**src/rtl/nibble_serial_adder16.sv**
```systemverilog
`default_nettype none
// ============================================================================
// Module   : nibble_serial_adder16
// Purpose  : Multi-cycle WIDTH-bit adder with carry-in. Operands are latched
//            on an accepted start and added one SLICE-bit slice per clock,
//            LSB slice first, through a single slice adder and a carry
//            register. The result is ready NS = WIDTH/SLICE cycles after
//            start, signalled by a one-cycle done pulse.
// Ports    : clk    - system clock, rising edge active
//            rst    - asynchronous active-high reset
//            start  - request, sampled only while idle
//            a, b   - operands, captured on accepted start
//            cin    - carry-in, captured on accepted start
//            busy   - high while an operation is in progress
//            done   - one-cycle pulse when sum/cout become valid
//            sum    - registered result, held until next completion
//            cout   - registered carry-out of the MSB slice
//            ovf    - (NIBBLE_ADD_SIGNED_OVF_EN only) two's-complement
//                     overflow, registered with sum
// Options  : define NIBBLE_ADD_SIGNED_OVF_EN to add the ovf output.
// Revision : 1.0 - initial release
// ============================================================================
module nibble_serial_adder16 #(
  parameter int WIDTH = 16,  // must be an integer multiple of SLICE
  parameter int SLICE = 4
) (
  input  logic             clk,
  input  logic             rst,
  input  logic             start,
  input  logic [WIDTH-1:0] a,
  input  logic [WIDTH-1:0] b,
  input  logic             cin,
  output logic             busy,
  output logic             done,
  output logic [WIDTH-1:0] sum,
  output logic             cout
`ifdef NIBBLE_ADD_SIGNED_OVF_EN
  ,
  output logic             ovf
`endif
);

  localparam int            NS     = WIDTH / SLICE;
  localparam int            KW     = (NS > 1) ? $clog2(NS) : 1;
  localparam logic [KW-1:0] K_LAST = KW'(NS - 1);

  typedef enum logic [0:0] {
    S_IDLE = 1'b0,
    S_RUN  = 1'b1
  } state_t;

  state_t           r_state;
  state_t           w_state_next;

  logic [WIDTH-1:0] r_a;
  logic [WIDTH-1:0] r_b;
  logic [WIDTH-1:0] r_psum;
  logic             r_carry;
  logic [KW-1:0]    r_k;

  logic [SLICE-1:0] w_a_sl;
  logic [SLICE-1:0] w_b_sl;
  logic [SLICE:0]   w_slice_sum;   // MSB is the slice carry-out
  logic [WIDTH-1:0] w_psum_next;
  logic             w_accept;
  logic             w_last;

  // --------------------------------------------------------------------------
  // Slice adder: one SLICE-bit add per clock on slice k of the latched operands
  // --------------------------------------------------------------------------
  always_comb begin
    w_a_sl      = r_a[r_k*SLICE +: SLICE];
    w_b_sl      = r_b[r_k*SLICE +: SLICE];
    w_slice_sum = {1'b0, w_a_sl} + {1'b0, w_b_sl} + {{SLICE{1'b0}}, r_carry};
    w_psum_next = r_psum;
    w_psum_next[r_k*SLICE +: SLICE] = w_slice_sum[SLICE-1:0];
  end

  assign w_accept = (r_state == S_IDLE) && start;
  assign w_last   = (r_k == K_LAST);
  assign busy     = (r_state == S_RUN);

`ifdef NIBBLE_ADD_SIGNED_OVF_EN
  // Carry into the operand MSB is recovered from the MSB bit of the slice
  // sum; overflow is that carry-in XOR the carry-out of the MSB.
  logic w_msb_cin;
  logic w_ovf_next;
  assign w_msb_cin  = w_a_sl[SLICE-1] ^ w_b_sl[SLICE-1] ^ w_slice_sum[SLICE-1];
  assign w_ovf_next = w_msb_cin ^ w_slice_sum[SLICE];
`endif

  // --------------------------------------------------------------------------
  // FSM: state register
  // --------------------------------------------------------------------------
  always_ff @(posedge clk or posedge rst) begin
    if (rst) begin
      r_state <= S_IDLE;
    end else begin
      r_state <= w_state_next;
    end
  end

  // --------------------------------------------------------------------------
  // FSM: next-state logic
  // --------------------------------------------------------------------------
  always_comb begin
    w_state_next = r_state;
    case (r_state)
      S_IDLE:  if (start)  w_state_next = S_RUN;
      S_RUN:   if (w_last) w_state_next = S_IDLE;
      default: w_state_next = S_IDLE;
    endcase
  end

  // --------------------------------------------------------------------------
  // Datapath registers
  // --------------------------------------------------------------------------
  always_ff @(posedge clk or posedge rst) begin
    if (rst) begin
      r_a     <= '0;
      r_b     <= '0;
      r_psum  <= '0;
      r_carry <= 1'b0;
      r_k     <= '0;
      done    <= 1'b0;
      sum     <= '0;
      cout    <= 1'b0;
`ifdef NIBBLE_ADD_SIGNED_OVF_EN
      ovf     <= 1'b0;
`endif
    end else begin
      done <= 1'b0;
      if (w_accept) begin
        r_a     <= a;
        r_b     <= b;
        r_carry <= cin;
        r_k     <= '0;
      end else if (r_state == S_RUN) begin
        r_psum  <= w_psum_next;
        r_carry <= w_slice_sum[SLICE];
        r_k     <= r_k + 1'b1;
        if (w_last) begin
          // Final slice: publish the assembled sum directly from the
          // next-state partial sum so no extra cycle is needed.
          sum  <= w_psum_next;
          cout <= w_slice_sum[SLICE];
          done <= 1'b1;
`ifdef NIBBLE_ADD_SIGNED_OVF_EN
          ovf  <= w_ovf_next;
`endif
        end
      end
    end
  end

endmodule
`default_nettype wire
```
**config.mk**
```make
export PLATFORM = ihp-sg13g2
export DESIGN_NAME = nibble_serial_adder16
export DESIGN_NICKNAME = d
export VERILOG_FILES = /design/src/rtl/nibble_serial_adder16.sv
export SDC_FILE = /design/constraint.sdc
export NUM_CORES = 1
export LEC_CHECK = 0
export ABC_CLOCK_PERIOD_IN_PS = 3000
export BUFFER_PORTS_ARGS = -buffer_cell sg13g2_buf_2
export CORE_ASPECT_RATIO = 1.5
export CORE_MARGIN = 22
export CORE_UTILIZATION = 54
export CTS_CLUSTER_DIAMETER = 60
export DETAILED_ROUTE_END_ITERATION = 12
export MAX_ROUTING_LAYER = Metal4
export PLACE_DENSITY = 0.8
export SLEW_MARGIN = 5
export SYNTH_ARGS = -nofsm -noshare
export SYNTH_HDL_FRONTEND = slang
export SYNTH_SLANG_ARGS = --single-unit
```
**constraint.sdc**
```tcl
create_clock -name clk -period 3 [get_ports clk]
set_clock_uncertainty 0.1 [all_clocks]
set_input_delay 0.3 -clock clk [delete_from_list [all_inputs] [get_ports clk]]
set_output_delay 0.3 -clock clk [all_outputs]
set_load 0.05 [all_outputs]
```
==> results of run 1 <==
critical path: stages (launching register included):
cell,delay (ps)
dfrbpq_1,210
buf_1,340
mux4_1,370
o21ai_1,190
a21o_1,220
xnor2_1,200
o21ai_1,100
per-stage QoR:
step,instances,area [um^2],setup WS (ps),util (%),hold WS [ps]
finish,317,6350,1150,64.8,57.4
global route,317,6350,1040,64.8,31.5
CTS,317,6350,1170,64.8,45.2
detailed placement,286,5890,1180,60.0,175
global placement,286,5890,1230,60.0,174
floorplan,223,5360,1240,-,163
layer usage:
metal,global-route usage (%),vias up
Metal5,-,-
Metal4,0,0
Metal3,8.51,39
Metal2,16.3,842
Metal1,-,1043
final timing paths:
path | cells after the start | slack [ps] | end | from
max reg2reg | 6 | 1150 | r_psum[2]$_DFFE_PP0P_ | r_k[0]$_DFFE_PP0P_
max | 6 | 1150 | r_psum[2]$_DFFE_PP0P_ | r_k[0]$_DFFE_PP0P_
min reg2reg | 2 | 180 | sum[13]$_DFFE_PP0P_ | sum[13]$_DFFE_PP0P_
max in group asynchronous | 5 | 1940 | r_b[3]$_DFFE_PP0P_ | rst
min in group asynchronous | 2 | 190 | sum[11]$_DFFE_PP0P_ | rst
min | 2 | 60 | r_b[4]$_DFFE_PP0P_ | b[4]
registers in the layout (all words and copies together), names as in the netlist:
| register | count |
|---|---|
| busy | 1 |
| cout | 1 |
| done | 1 |
| r_a | 16 |
| r_b | 16 |
| r_carry | 1 |
| r_k | 2 |
| r_psum | 12 |
| sum | 16 |
cell families after synthesis:
family / after synthesis / synth area share, %
AO/OA/AOI/OAI: 30 / 5.59
buffers and inverters: 16 / 2.51
AND/OR/NAND/NOR: 48 / 7.69
XOR/XNOR: 7 / 1.90
multiplexers: 56 / 22.0
flip-flops: 66 / 60.4
synthesized netlist by cell type:
cell type	instances
or2_1	3
buf_1	9
a21oi_1	8
nor3_1	4
nand3b_1	2
xnor2_1	5
buf_8	1
nand2b_1	5
a221oi_1	1
mux4_1	8
inv_1	4
o21ai_1	14
nor2b_1	2
a22oi_1	2
nor4_1	4
dfrbpq_1	66
nor2_1	8
buf_2	1
and2_1	1
buf_4	1
a21o_1	5
nand3_1	4
nand4_1	1
mux2_1	48
nand2_1	14
xor2_1	2
final cells by class:
class	count	area share [%]
clock buffer	17	6.17
timing repair buffer	75	10.1
multi-input combinational	141	31.3
sequential	66	50.9
clock inverter	14	1.20
inverter	4	0.343
==> flow_summary.yaml, run 1 <==
run_status:
  outcome: "finished, violations left"
  violations: "max-fanout violations"
timing:
  fanout_violations: 1
  setup_viol: 0
  worst_pin_slew_ps: 383
  slew_violations: 0
  fin_crit_sh_pct: 61.6
  rsz0062_at_grt: "no"
  tns_ps: 0
  period_needed_ps: 1850
  max_slew_margin_pct: 84.7
  fmax_mhz: 541
  hold_violations: 0
synth:
  syn_inst: 223
  netlist_area_um2: 5360
  synth_top_area_cell: "dfrbpq_1"
  syn_area_per_cell_um2: 24.0
  synth.distinct_cells: 26
  yosysWarningCount: 1
  ys_seq_area_share_pct: 60.4
  ys_ff_latch: 66
  syn-num-nets: 259
  yosys-top-cells-area: "dfrbpq_1, mux2_1, mux4_1, o21ai_1, nand2_1"
  yosys.area.top_type_share_pct: 60.4
grt:
  grt_pass1_wl_um: 13400
  antenna_found_initial: 0
  grt_max_degree: 17
  grtUsageTotal_pct: 8.31
  grt-ovfl-total: 0
  grt_pass1_vias: 1975
floorplan:
  rows: 32
  die_y_um: 166
  start_util_pct: 54.6
  die_area_um2: 20800
  core_area_um2: 9810
  ios: 55
  die-width_um: 125
  nWellTaps: 0
detailed_routing:
  ant_nets: 0
  metal3_length_um: 3480
  dr.pass1.iters: 4
  top_layer: "Metal4"
  wl_metal2_um: 4990
  vias_per_cell: 6.07
  wire_per_inst_um: 27.4
  drt-total-wl_um: 8680
  num_vias: 1924
  wl_metal4_um: 217
  drt-initial-drc-count: 114
  drc: 0
place:
  dp_hpwl_um: 6920
  io_buffers: 54
  gp_congestion: 0.626
run:
  maxCapViolations: 0
clocking:
  htree_levels: 4
  postCtsSetupRepairBufs: 0
  ctsResizeCount: 0
  clock_path_buffers: 2
  cts-root-buf: "buf_4"
  clk_latency_ps: 330
  cts.sinks: 66
  clkSlewWorstSetupHoldPaths_ps: 30
  postCtsHoldBufs: 0
  cts_tree: "done"
  cts_made_buffers: 17
setup_path:
  cp.required_ps: 3110
  arrival_ps: 1960
  critPathMaxFanout: 8
  end_kind: "register"
  crit_type: "register to register"
  start_kind: "register"
layout:
  final_nets: 341
  diodes: 0
  seqCellArea_um2: 3230
  mostFrequentLayoutCells: "dfrbpq_1, buf_2, mux2_1, buf_1, inv_1"
  mostFrequentLayoutCell: "dfrbpq_1"
  multi_input_area_um2: 1990
  syn_to_final_growth_pct: 18.6
  drive_above_1_share_pct: 22.4
  n_fill_cell: 459
worst_hold_path:
  hold_class: "input port to register"
Power of run 1 is left out: the tool's default activity adds up to more than one toggle a clock period on the data nets, which glitch-free logic cannot reach.
==> inputs of run 2 (changes only) <==
ABC_AREA = 1   (was not set)
ABC_CLOCK_PERIOD_IN_PS = 1760   (was 3000)
PLACE_DENSITY = 0.79   (was 0.8)
clock period = 1.76 ns   (was 3 ns; I/O delays follow)
==> run 2 against run 1 <==
The run still ends with max-fanout violations unresolved. Wire length rose by 24%. Cell count is 38% higher. Synthesized cell count is 33% higher. Via count is 30% higher. Critical path type unchanged. Highest routed layer unchanged.
==> flow_summary.yaml, run 2 <==
layout:
  top_regs: "r_a x16, r_b x16, sum x16"
  syn_to_final_growth_pct: 29.8
  mostFrequentLayoutCells: "dfrbpq_1, buf_2, nand2_1, dlygate4sd3_1, inv_1"
  diodes: 0
  n_fill_cell: 416
  drive_above_1_share_pct: 21.2
  final_nets: 462
  finalNonFillerCells: 438
  mostFrequentLayoutCell: "dfrbpq_1"
clocking:
  cts.sinks: 66
  cts_tree: "done"
  clkSlewWorstSetupHoldPaths_ps: 30
  clk_latency_ps: 330
  clock_path_buffers: 2
  cts_made_buffers: 17
  htree_levels: 4
  cts-root-buf: "buf_4"
synth:
  synth_top_area_cell: "dfrbpq_1"
  syn-num-nets: 333
  syn_area_per_cell_um2: 18.6
  yosys.area.top_type_share_pct: 58.5
  ys_ff_latch: 66
  syn_inst: 297
  synth.distinct_cells: 24
  yosysWarningCount: 1
  ys_seq_area_share_pct: 58.5
  synth_common_cells: "dfrbpq_1, nand2_1, mux2_1"
  synthFlopType: "dfrbpq_1"
  yosys-top-cells-area: "dfrbpq_1, mux2_1, nand2_1, a21oi_1, o21ai_1"
  synth.most_common_cell: "dfrbpq_1"
  netlist_area_um2: 5520
setup_path:
  slowest_delay_ps: 220
  cp_common_cell: "nand2_1"
  crit_family: "simple AND/OR/NAND/NOR gates"
  ff2ff_path_depth: 13
  slowest_stage: "dfrbpq_2"
  start_kind: "register"
  arrival_ps: 1760
  crit_chain: "buf_2 -> inv_1 -> nand2_2 -> o21ai_1 -> nor2_1 -> xnor2_1 -> o21ai_1 -> nand2_1 -> nand2_1 -> nand2_2 -> nand3_1 -> nand3_1 -> nand2_1"
  cp.required_ps: 1880
  critPathMaxFanout: 8
  cp_num_cells: 13
  crit_type: "register to register"
  end_kind: "register"
  path_buf_inv: 2
floorplan:
  die-width_um: 127
  nWellTaps: 0
  die_area_um2: 21300
  start_util_pct: 55.6
  rows: 32
  die_y_um: 168
  ios: 55
  core_area_um2: 9930
place:
  gp_congestion: 0.646
  dp_hpwl_um: 7510
  io_buffers: 54
  placed_cells: 370
timing:
  tns_ps: 0
  period_needed_ps: 1640
  fin_crit_sh_pct: 93.5
  setup_viol: 0
  fmax_mhz: 608
  hold_violations: 0
  max_slew_margin_pct: 83.4
  fanout_violations: 1
  slew_violations: 0
  worst_pin_slew_ps: 415
power:
  pwr_density_cell_nw_per_um2: 988
  p_leak_uw: 0.234
  ir_drop_v: 0.00738
  total_power_uw: 7080
grt:
  grt-ovfl-total: 0
  antenna_found_initial: 0
  grt_pass1_vias: 2497
  grt_pass1_wl_um: 16900
  grt_max_degree: 17
  grtUsageTotal_pct: 10.2
run_status:
  violations: "max-fanout violations"
  outcome: "finished, violations left"
worst_hold_path:
  hold_class: "input port to asynchronous set/reset pin"
detailed_routing:
  num_vias: 2507
  vias_per_cell: 5.72
  drt-initial-drc-count: 163
  dr.pass1.iters: 4
  wire_per_inst_um: 24.5
  drc: 0
  ant_nets: 0
  metal3_length_um: 4080
  wl_metal2_um: 6200
  wl_metal4_um: 447
  drt-total-wl_um: 10700
run:
  maxCapViolations: 0
## run 2: changes by cell type after synthesis, moves of 4 or more
cell	delta
a21o_1	-5
nand3_1	+13
nor2_1	+13
nand2_1	+37
inv_1	+13
a21oi_1	+15
nor3_1	-4
nor2b_1	+8
mux4_1	-8
mux2_1	-18
o21ai_1	+8
nor4_1	-4
## run 2: routing by layer
| metal | vias to the layer above | GRT usage, % | part of all wire [%] |
|---|---|---|---|
| Metal2 | 1133 | 20.7 | 58 |
| Metal4 | 0 | 0.197 | 4.2 |
| Metal1 | 1307 | - | - |
| Metal3 | 67 | 9.85 | 38 |
| Metal5 | - | - | 0 |
## run 2: final timing paths
path                            slack [ps]                      to                start
worst max-delay path                   120  r_psum[11]$_DFFE_PP0P_   r_k[0]$_DFFE_PP0P_
worst min-delay path                    90     r_a[15]$_DFFE_PP0P_                  rst
worst max register to register         120  r_psum[11]$_DFFE_PP0P_   r_k[0]$_DFFE_PP0P_
worst min register to register         190     sum[12]$_DFFE_PP0P_  sum[12]$_DFFE_PP0P_
max in group asynchronous             1020      r_b[4]$_DFFE_PP0P_                  rst
min in group clk                       190     sum[12]$_DFFE_PP0P_  sum[12]$_DFFE_PP0P_
## run 2: repair_timing
item,in CTS,in global routing
setup endpoints to repair,0,17
resized for setup,0,8
hold buffers,34,0
setup buffers,0,3
endpoints found under the hold margin,35,0
## run 2: area by class of cell
class	instances	area [um^2]	share of cell area, %
Clock inverter	14	76.2	1.06
Clock buffer	17	392	5.47
Multi-Input combinational cell	197	2010	28.0
Inverter	20	125	1.75
Sequential cell	66	3240	45.2
Timing Repair Buffer	124	1330	18.6
## run 2: logic make-up (layout without fill, tap and decap cells)
kind of cell	Yosys count	count (layout)	share of synthesized area, %
AOI/OAI and AO/OA	50	50	8.37
xor gates and xnor gates	6	6	1.58
buffers and inverters	34	175	5.55
muxes	30	30	9.85
and+or+nand+nor	111	111	16.1
DFF	66	66	58.5
## run 2: power breakdown
part | switching (uW) | total (uW) | internal (uW)
logic | 1550 | 2580 | 1030
clock network | 429 | 1140 | 708
registers | 284 | 3360 | 3080
total | 2270 | 7080 | 4820
## run 2: through the flow
stage	hold WS [ps]	utilization, %	cell area, um^2	setup slack, ps
6_report	92.7	72.2	7170	115
4_1_cts	73.8	71.7	7120	19.2
3_5_place_dp	178	61.4	6090	23.3
2_1_floorplan	172	-	5520	122
3_3_place_gp	177	61.4	6090	104
5_1_grt	73.9	72.2	7170	-14.3
Note: power is estimated with default switching activity, not from simulation.
==> inputs of run 3 (changes only) <==
CORE_ASPECT_RATIO = 1.4   (was 1.5)
==> run 3 against run 2 <==
Register-to-register slack got worse by 20 ps. Largest power group unchanged. Via count increased by 1.6%. Sequential power about the same. Cell area increased by 0.73%. Clock-buffer cell count unchanged. The flow still finishes with violations (max-fanout violations). Critical endpoint unchanged. Combinational power increased by 3%. Critical path depth decreased by 2. Highest routed layer unchanged. Clock power about the same.
==> flow_summary.yaml, run 3 (same netlist as run 2, synthesis figures left out) <==
timing:
  rsz0062_at_grt: "yes"
  setup_viol: 0
  fanout_violations: 1
  period_needed_ps: 1660
  max_slew_margin_pct: 91.2
  fmax_mhz: 601
  fin_crit_sh_pct: 94.5
  slew_violations: 0
  hold_slack_ps: 72.0
  worst_pin_slew_ps: 221
  hold_violations: 0
floorplan:
  ios: 55
  rows: 31
  core_area_um2: 9960
  die_y_um: 164
  nWellTaps: 0
  die_area_um2: 21200
  die-width_um: 129
  start_util_pct: 55.5
power:
  total_power_uw: 7150
  p_leak_uw: 0.231
  ir_drop_v: 0.00828
  pwr_density_cell_nw_per_um2: 990
grt:
  antenna_found_initial: 0
  grt-ovfl-total: 0
  grt_max_degree: 17
  grtUsageTotal_pct: 10.1
  grt_pass1_wl_um: 16300
  grt_pass1_vias: 2460
layout:
  n_fill_cell: 420
  top_regs: "r_a x16, r_b x16, sum x16"
  finalNonFillerCells: 445
  post-route-util_pct: 72.5
  mostFrequentLayoutCell: "dfrbpq_1"
  mostFrequentLayoutCells: "dfrbpq_1, buf_2, nand2_1, buf_1, dlygate4sd3_1"
  drive_above_1_share_pct: 21.6
  final_nets: 469
  syn_to_final_growth_pct: 30.7
  stdcell_area_um2: 7220
  diodes: 0
detailed_routing:
  num_vias: 2546
  vias_per_cell: 5.72
  dr.pass1.iters: 4
  ant_nets: 0
  wire_per_inst_um: 24.1
  drt-initial-drc-count: 147
  drc: 0
  drt-total-wl_um: 10700
setup_path:
  cp.required_ps: 1880
  path_buf_inv: 3
  critPathMaxFanout: 8
  start_kind: "register"
  crit_family: "simple AND/OR/NAND/NOR gates"
  crit_chain: "buf_1 -> nor2_2 -> buf_1 -> a22oi_1 -> nand2_1 -> xor2_1 -> nand3_1 -> buf_1 -> nand3_1 -> nand3_1 -> nand2_1"
  slowest_delay_ps: 210
  timing.rr.start: "r_k[0]$_DFFE_PP0P_"
  end_kind: "register"
  cp-startpoint: "r_k[0]$_DFFE_PP0P_"
  crit_type: "register to register"
  arrival_ps: 1780
  slowest_stage: "dfrbpq_2"
clocking:
  cts_made_buffers: 17
  cts_tree: "done"
  clock_path_buffers: 2
  htree_levels: 4
  clk_latency_ps: 340
  clkSlewWorstSetupHoldPaths_ps: 30
  cts-root-buf: "buf_4"
  cts.sinks: 66
place:
  gp_congestion: 0.632
  io_buffers: 54
  dp_hpwl_um: 7380
  placed_cells: 370
  dpl_cell_area_um2: 6080
run_status:
  violations: "max-fanout violations"
  outcome: "finished, violations left"
run:
  maxCapViolations: 0
worst_hold_path:
  hold_class: "input port to asynchronous set/reset pin"
-- run 3: changes by cell type in the layout (fill, tap and decap cells not counted), sizes merged --
cell | before | now
buf | 107 | 114
-- run 3: report_power, final --
part	internal (uW)	switching [uW]	total, uW
combinational	1080	1580	2660
clock	708	428	1140
sequential	3080	274	3350
-- run 3: repair_timing --
item / in CTS / in global routing
setup buffers: 1 / 9
gates resized for setup: 1 / 12
endpoints found under the setup margin: 3 / 19
hold buffers: 33 / 1
pin swaps: 2 / 8
endpoints found under the hold margin: 33 / 1
-- run 3: cell type report --
cell class,count,area (um^2),area share [%]
Inverter,20,127,1.76
Clock buffer,17,392,5.43
Timing Repair Buffer,131,1370,18.9
Clock inverter,14,76.2,1.06
Multi-Input combinational cell,197,2020,28.0
Sequential cell,66,3240,44.8
-- run 3: worst paths after layout --
| kind | to | slack [ps] | depth (start not counted) |
|---|---|---|---|
| max in group asynchronous | r_psum[2]$_DFFE_PP0P_ | 950 | 4 |
| min reg2reg | sum[13]$_DFFE_PP0P_ | 190 | 2 |
| min in group clk | sum[13]$_DFFE_PP0P_ | 190 | 2 |
| max | r_psum[11]$_DFFE_PP0P_ | 100 | 11 |
| min | r_b[15]$_DFFE_PP0P_ | 70 | 2 |
| max reg2reg | r_psum[11]$_DFFE_PP0P_ | 100 | 11 |
-- run 3: routing by layer --
metal   wire length, um  global-route usage, %  vias to the layer above
Metal5                0                      -                        -
Metal4              467                      0                        0
Metal3             4150                   10.2                       79
Metal2             6090                   20.0                     1137
Metal1                -                      -                     1330
-- run 3: stage by stage --
| stage | worst slack (ps) | TNS, ps |
|---|---|---|
| 2_1_floorplan | 122 | 0 |
| 3_3_place_gp | 43.5 | 0 |
| 3_5_place_dp | -14.0 | -19.4 |
| 4_1_cts | 27.3 | 0 |
| 5_1_grt | -22.6 | -51.3 |
| 6_report | 96.8 | 0 |
-- run 3: worst reg2reg max path: stages (launching register included) --
cell and delay (ps):
dfrbpq_2 210, buf_1 80, nor2_2 140, buf_1 210
a22oi_1 110, nand2_1 70, xor2_1 160, nand3_1 180
buf_1 110, nand3_1 40, nand3_1 70, nand2_1 40
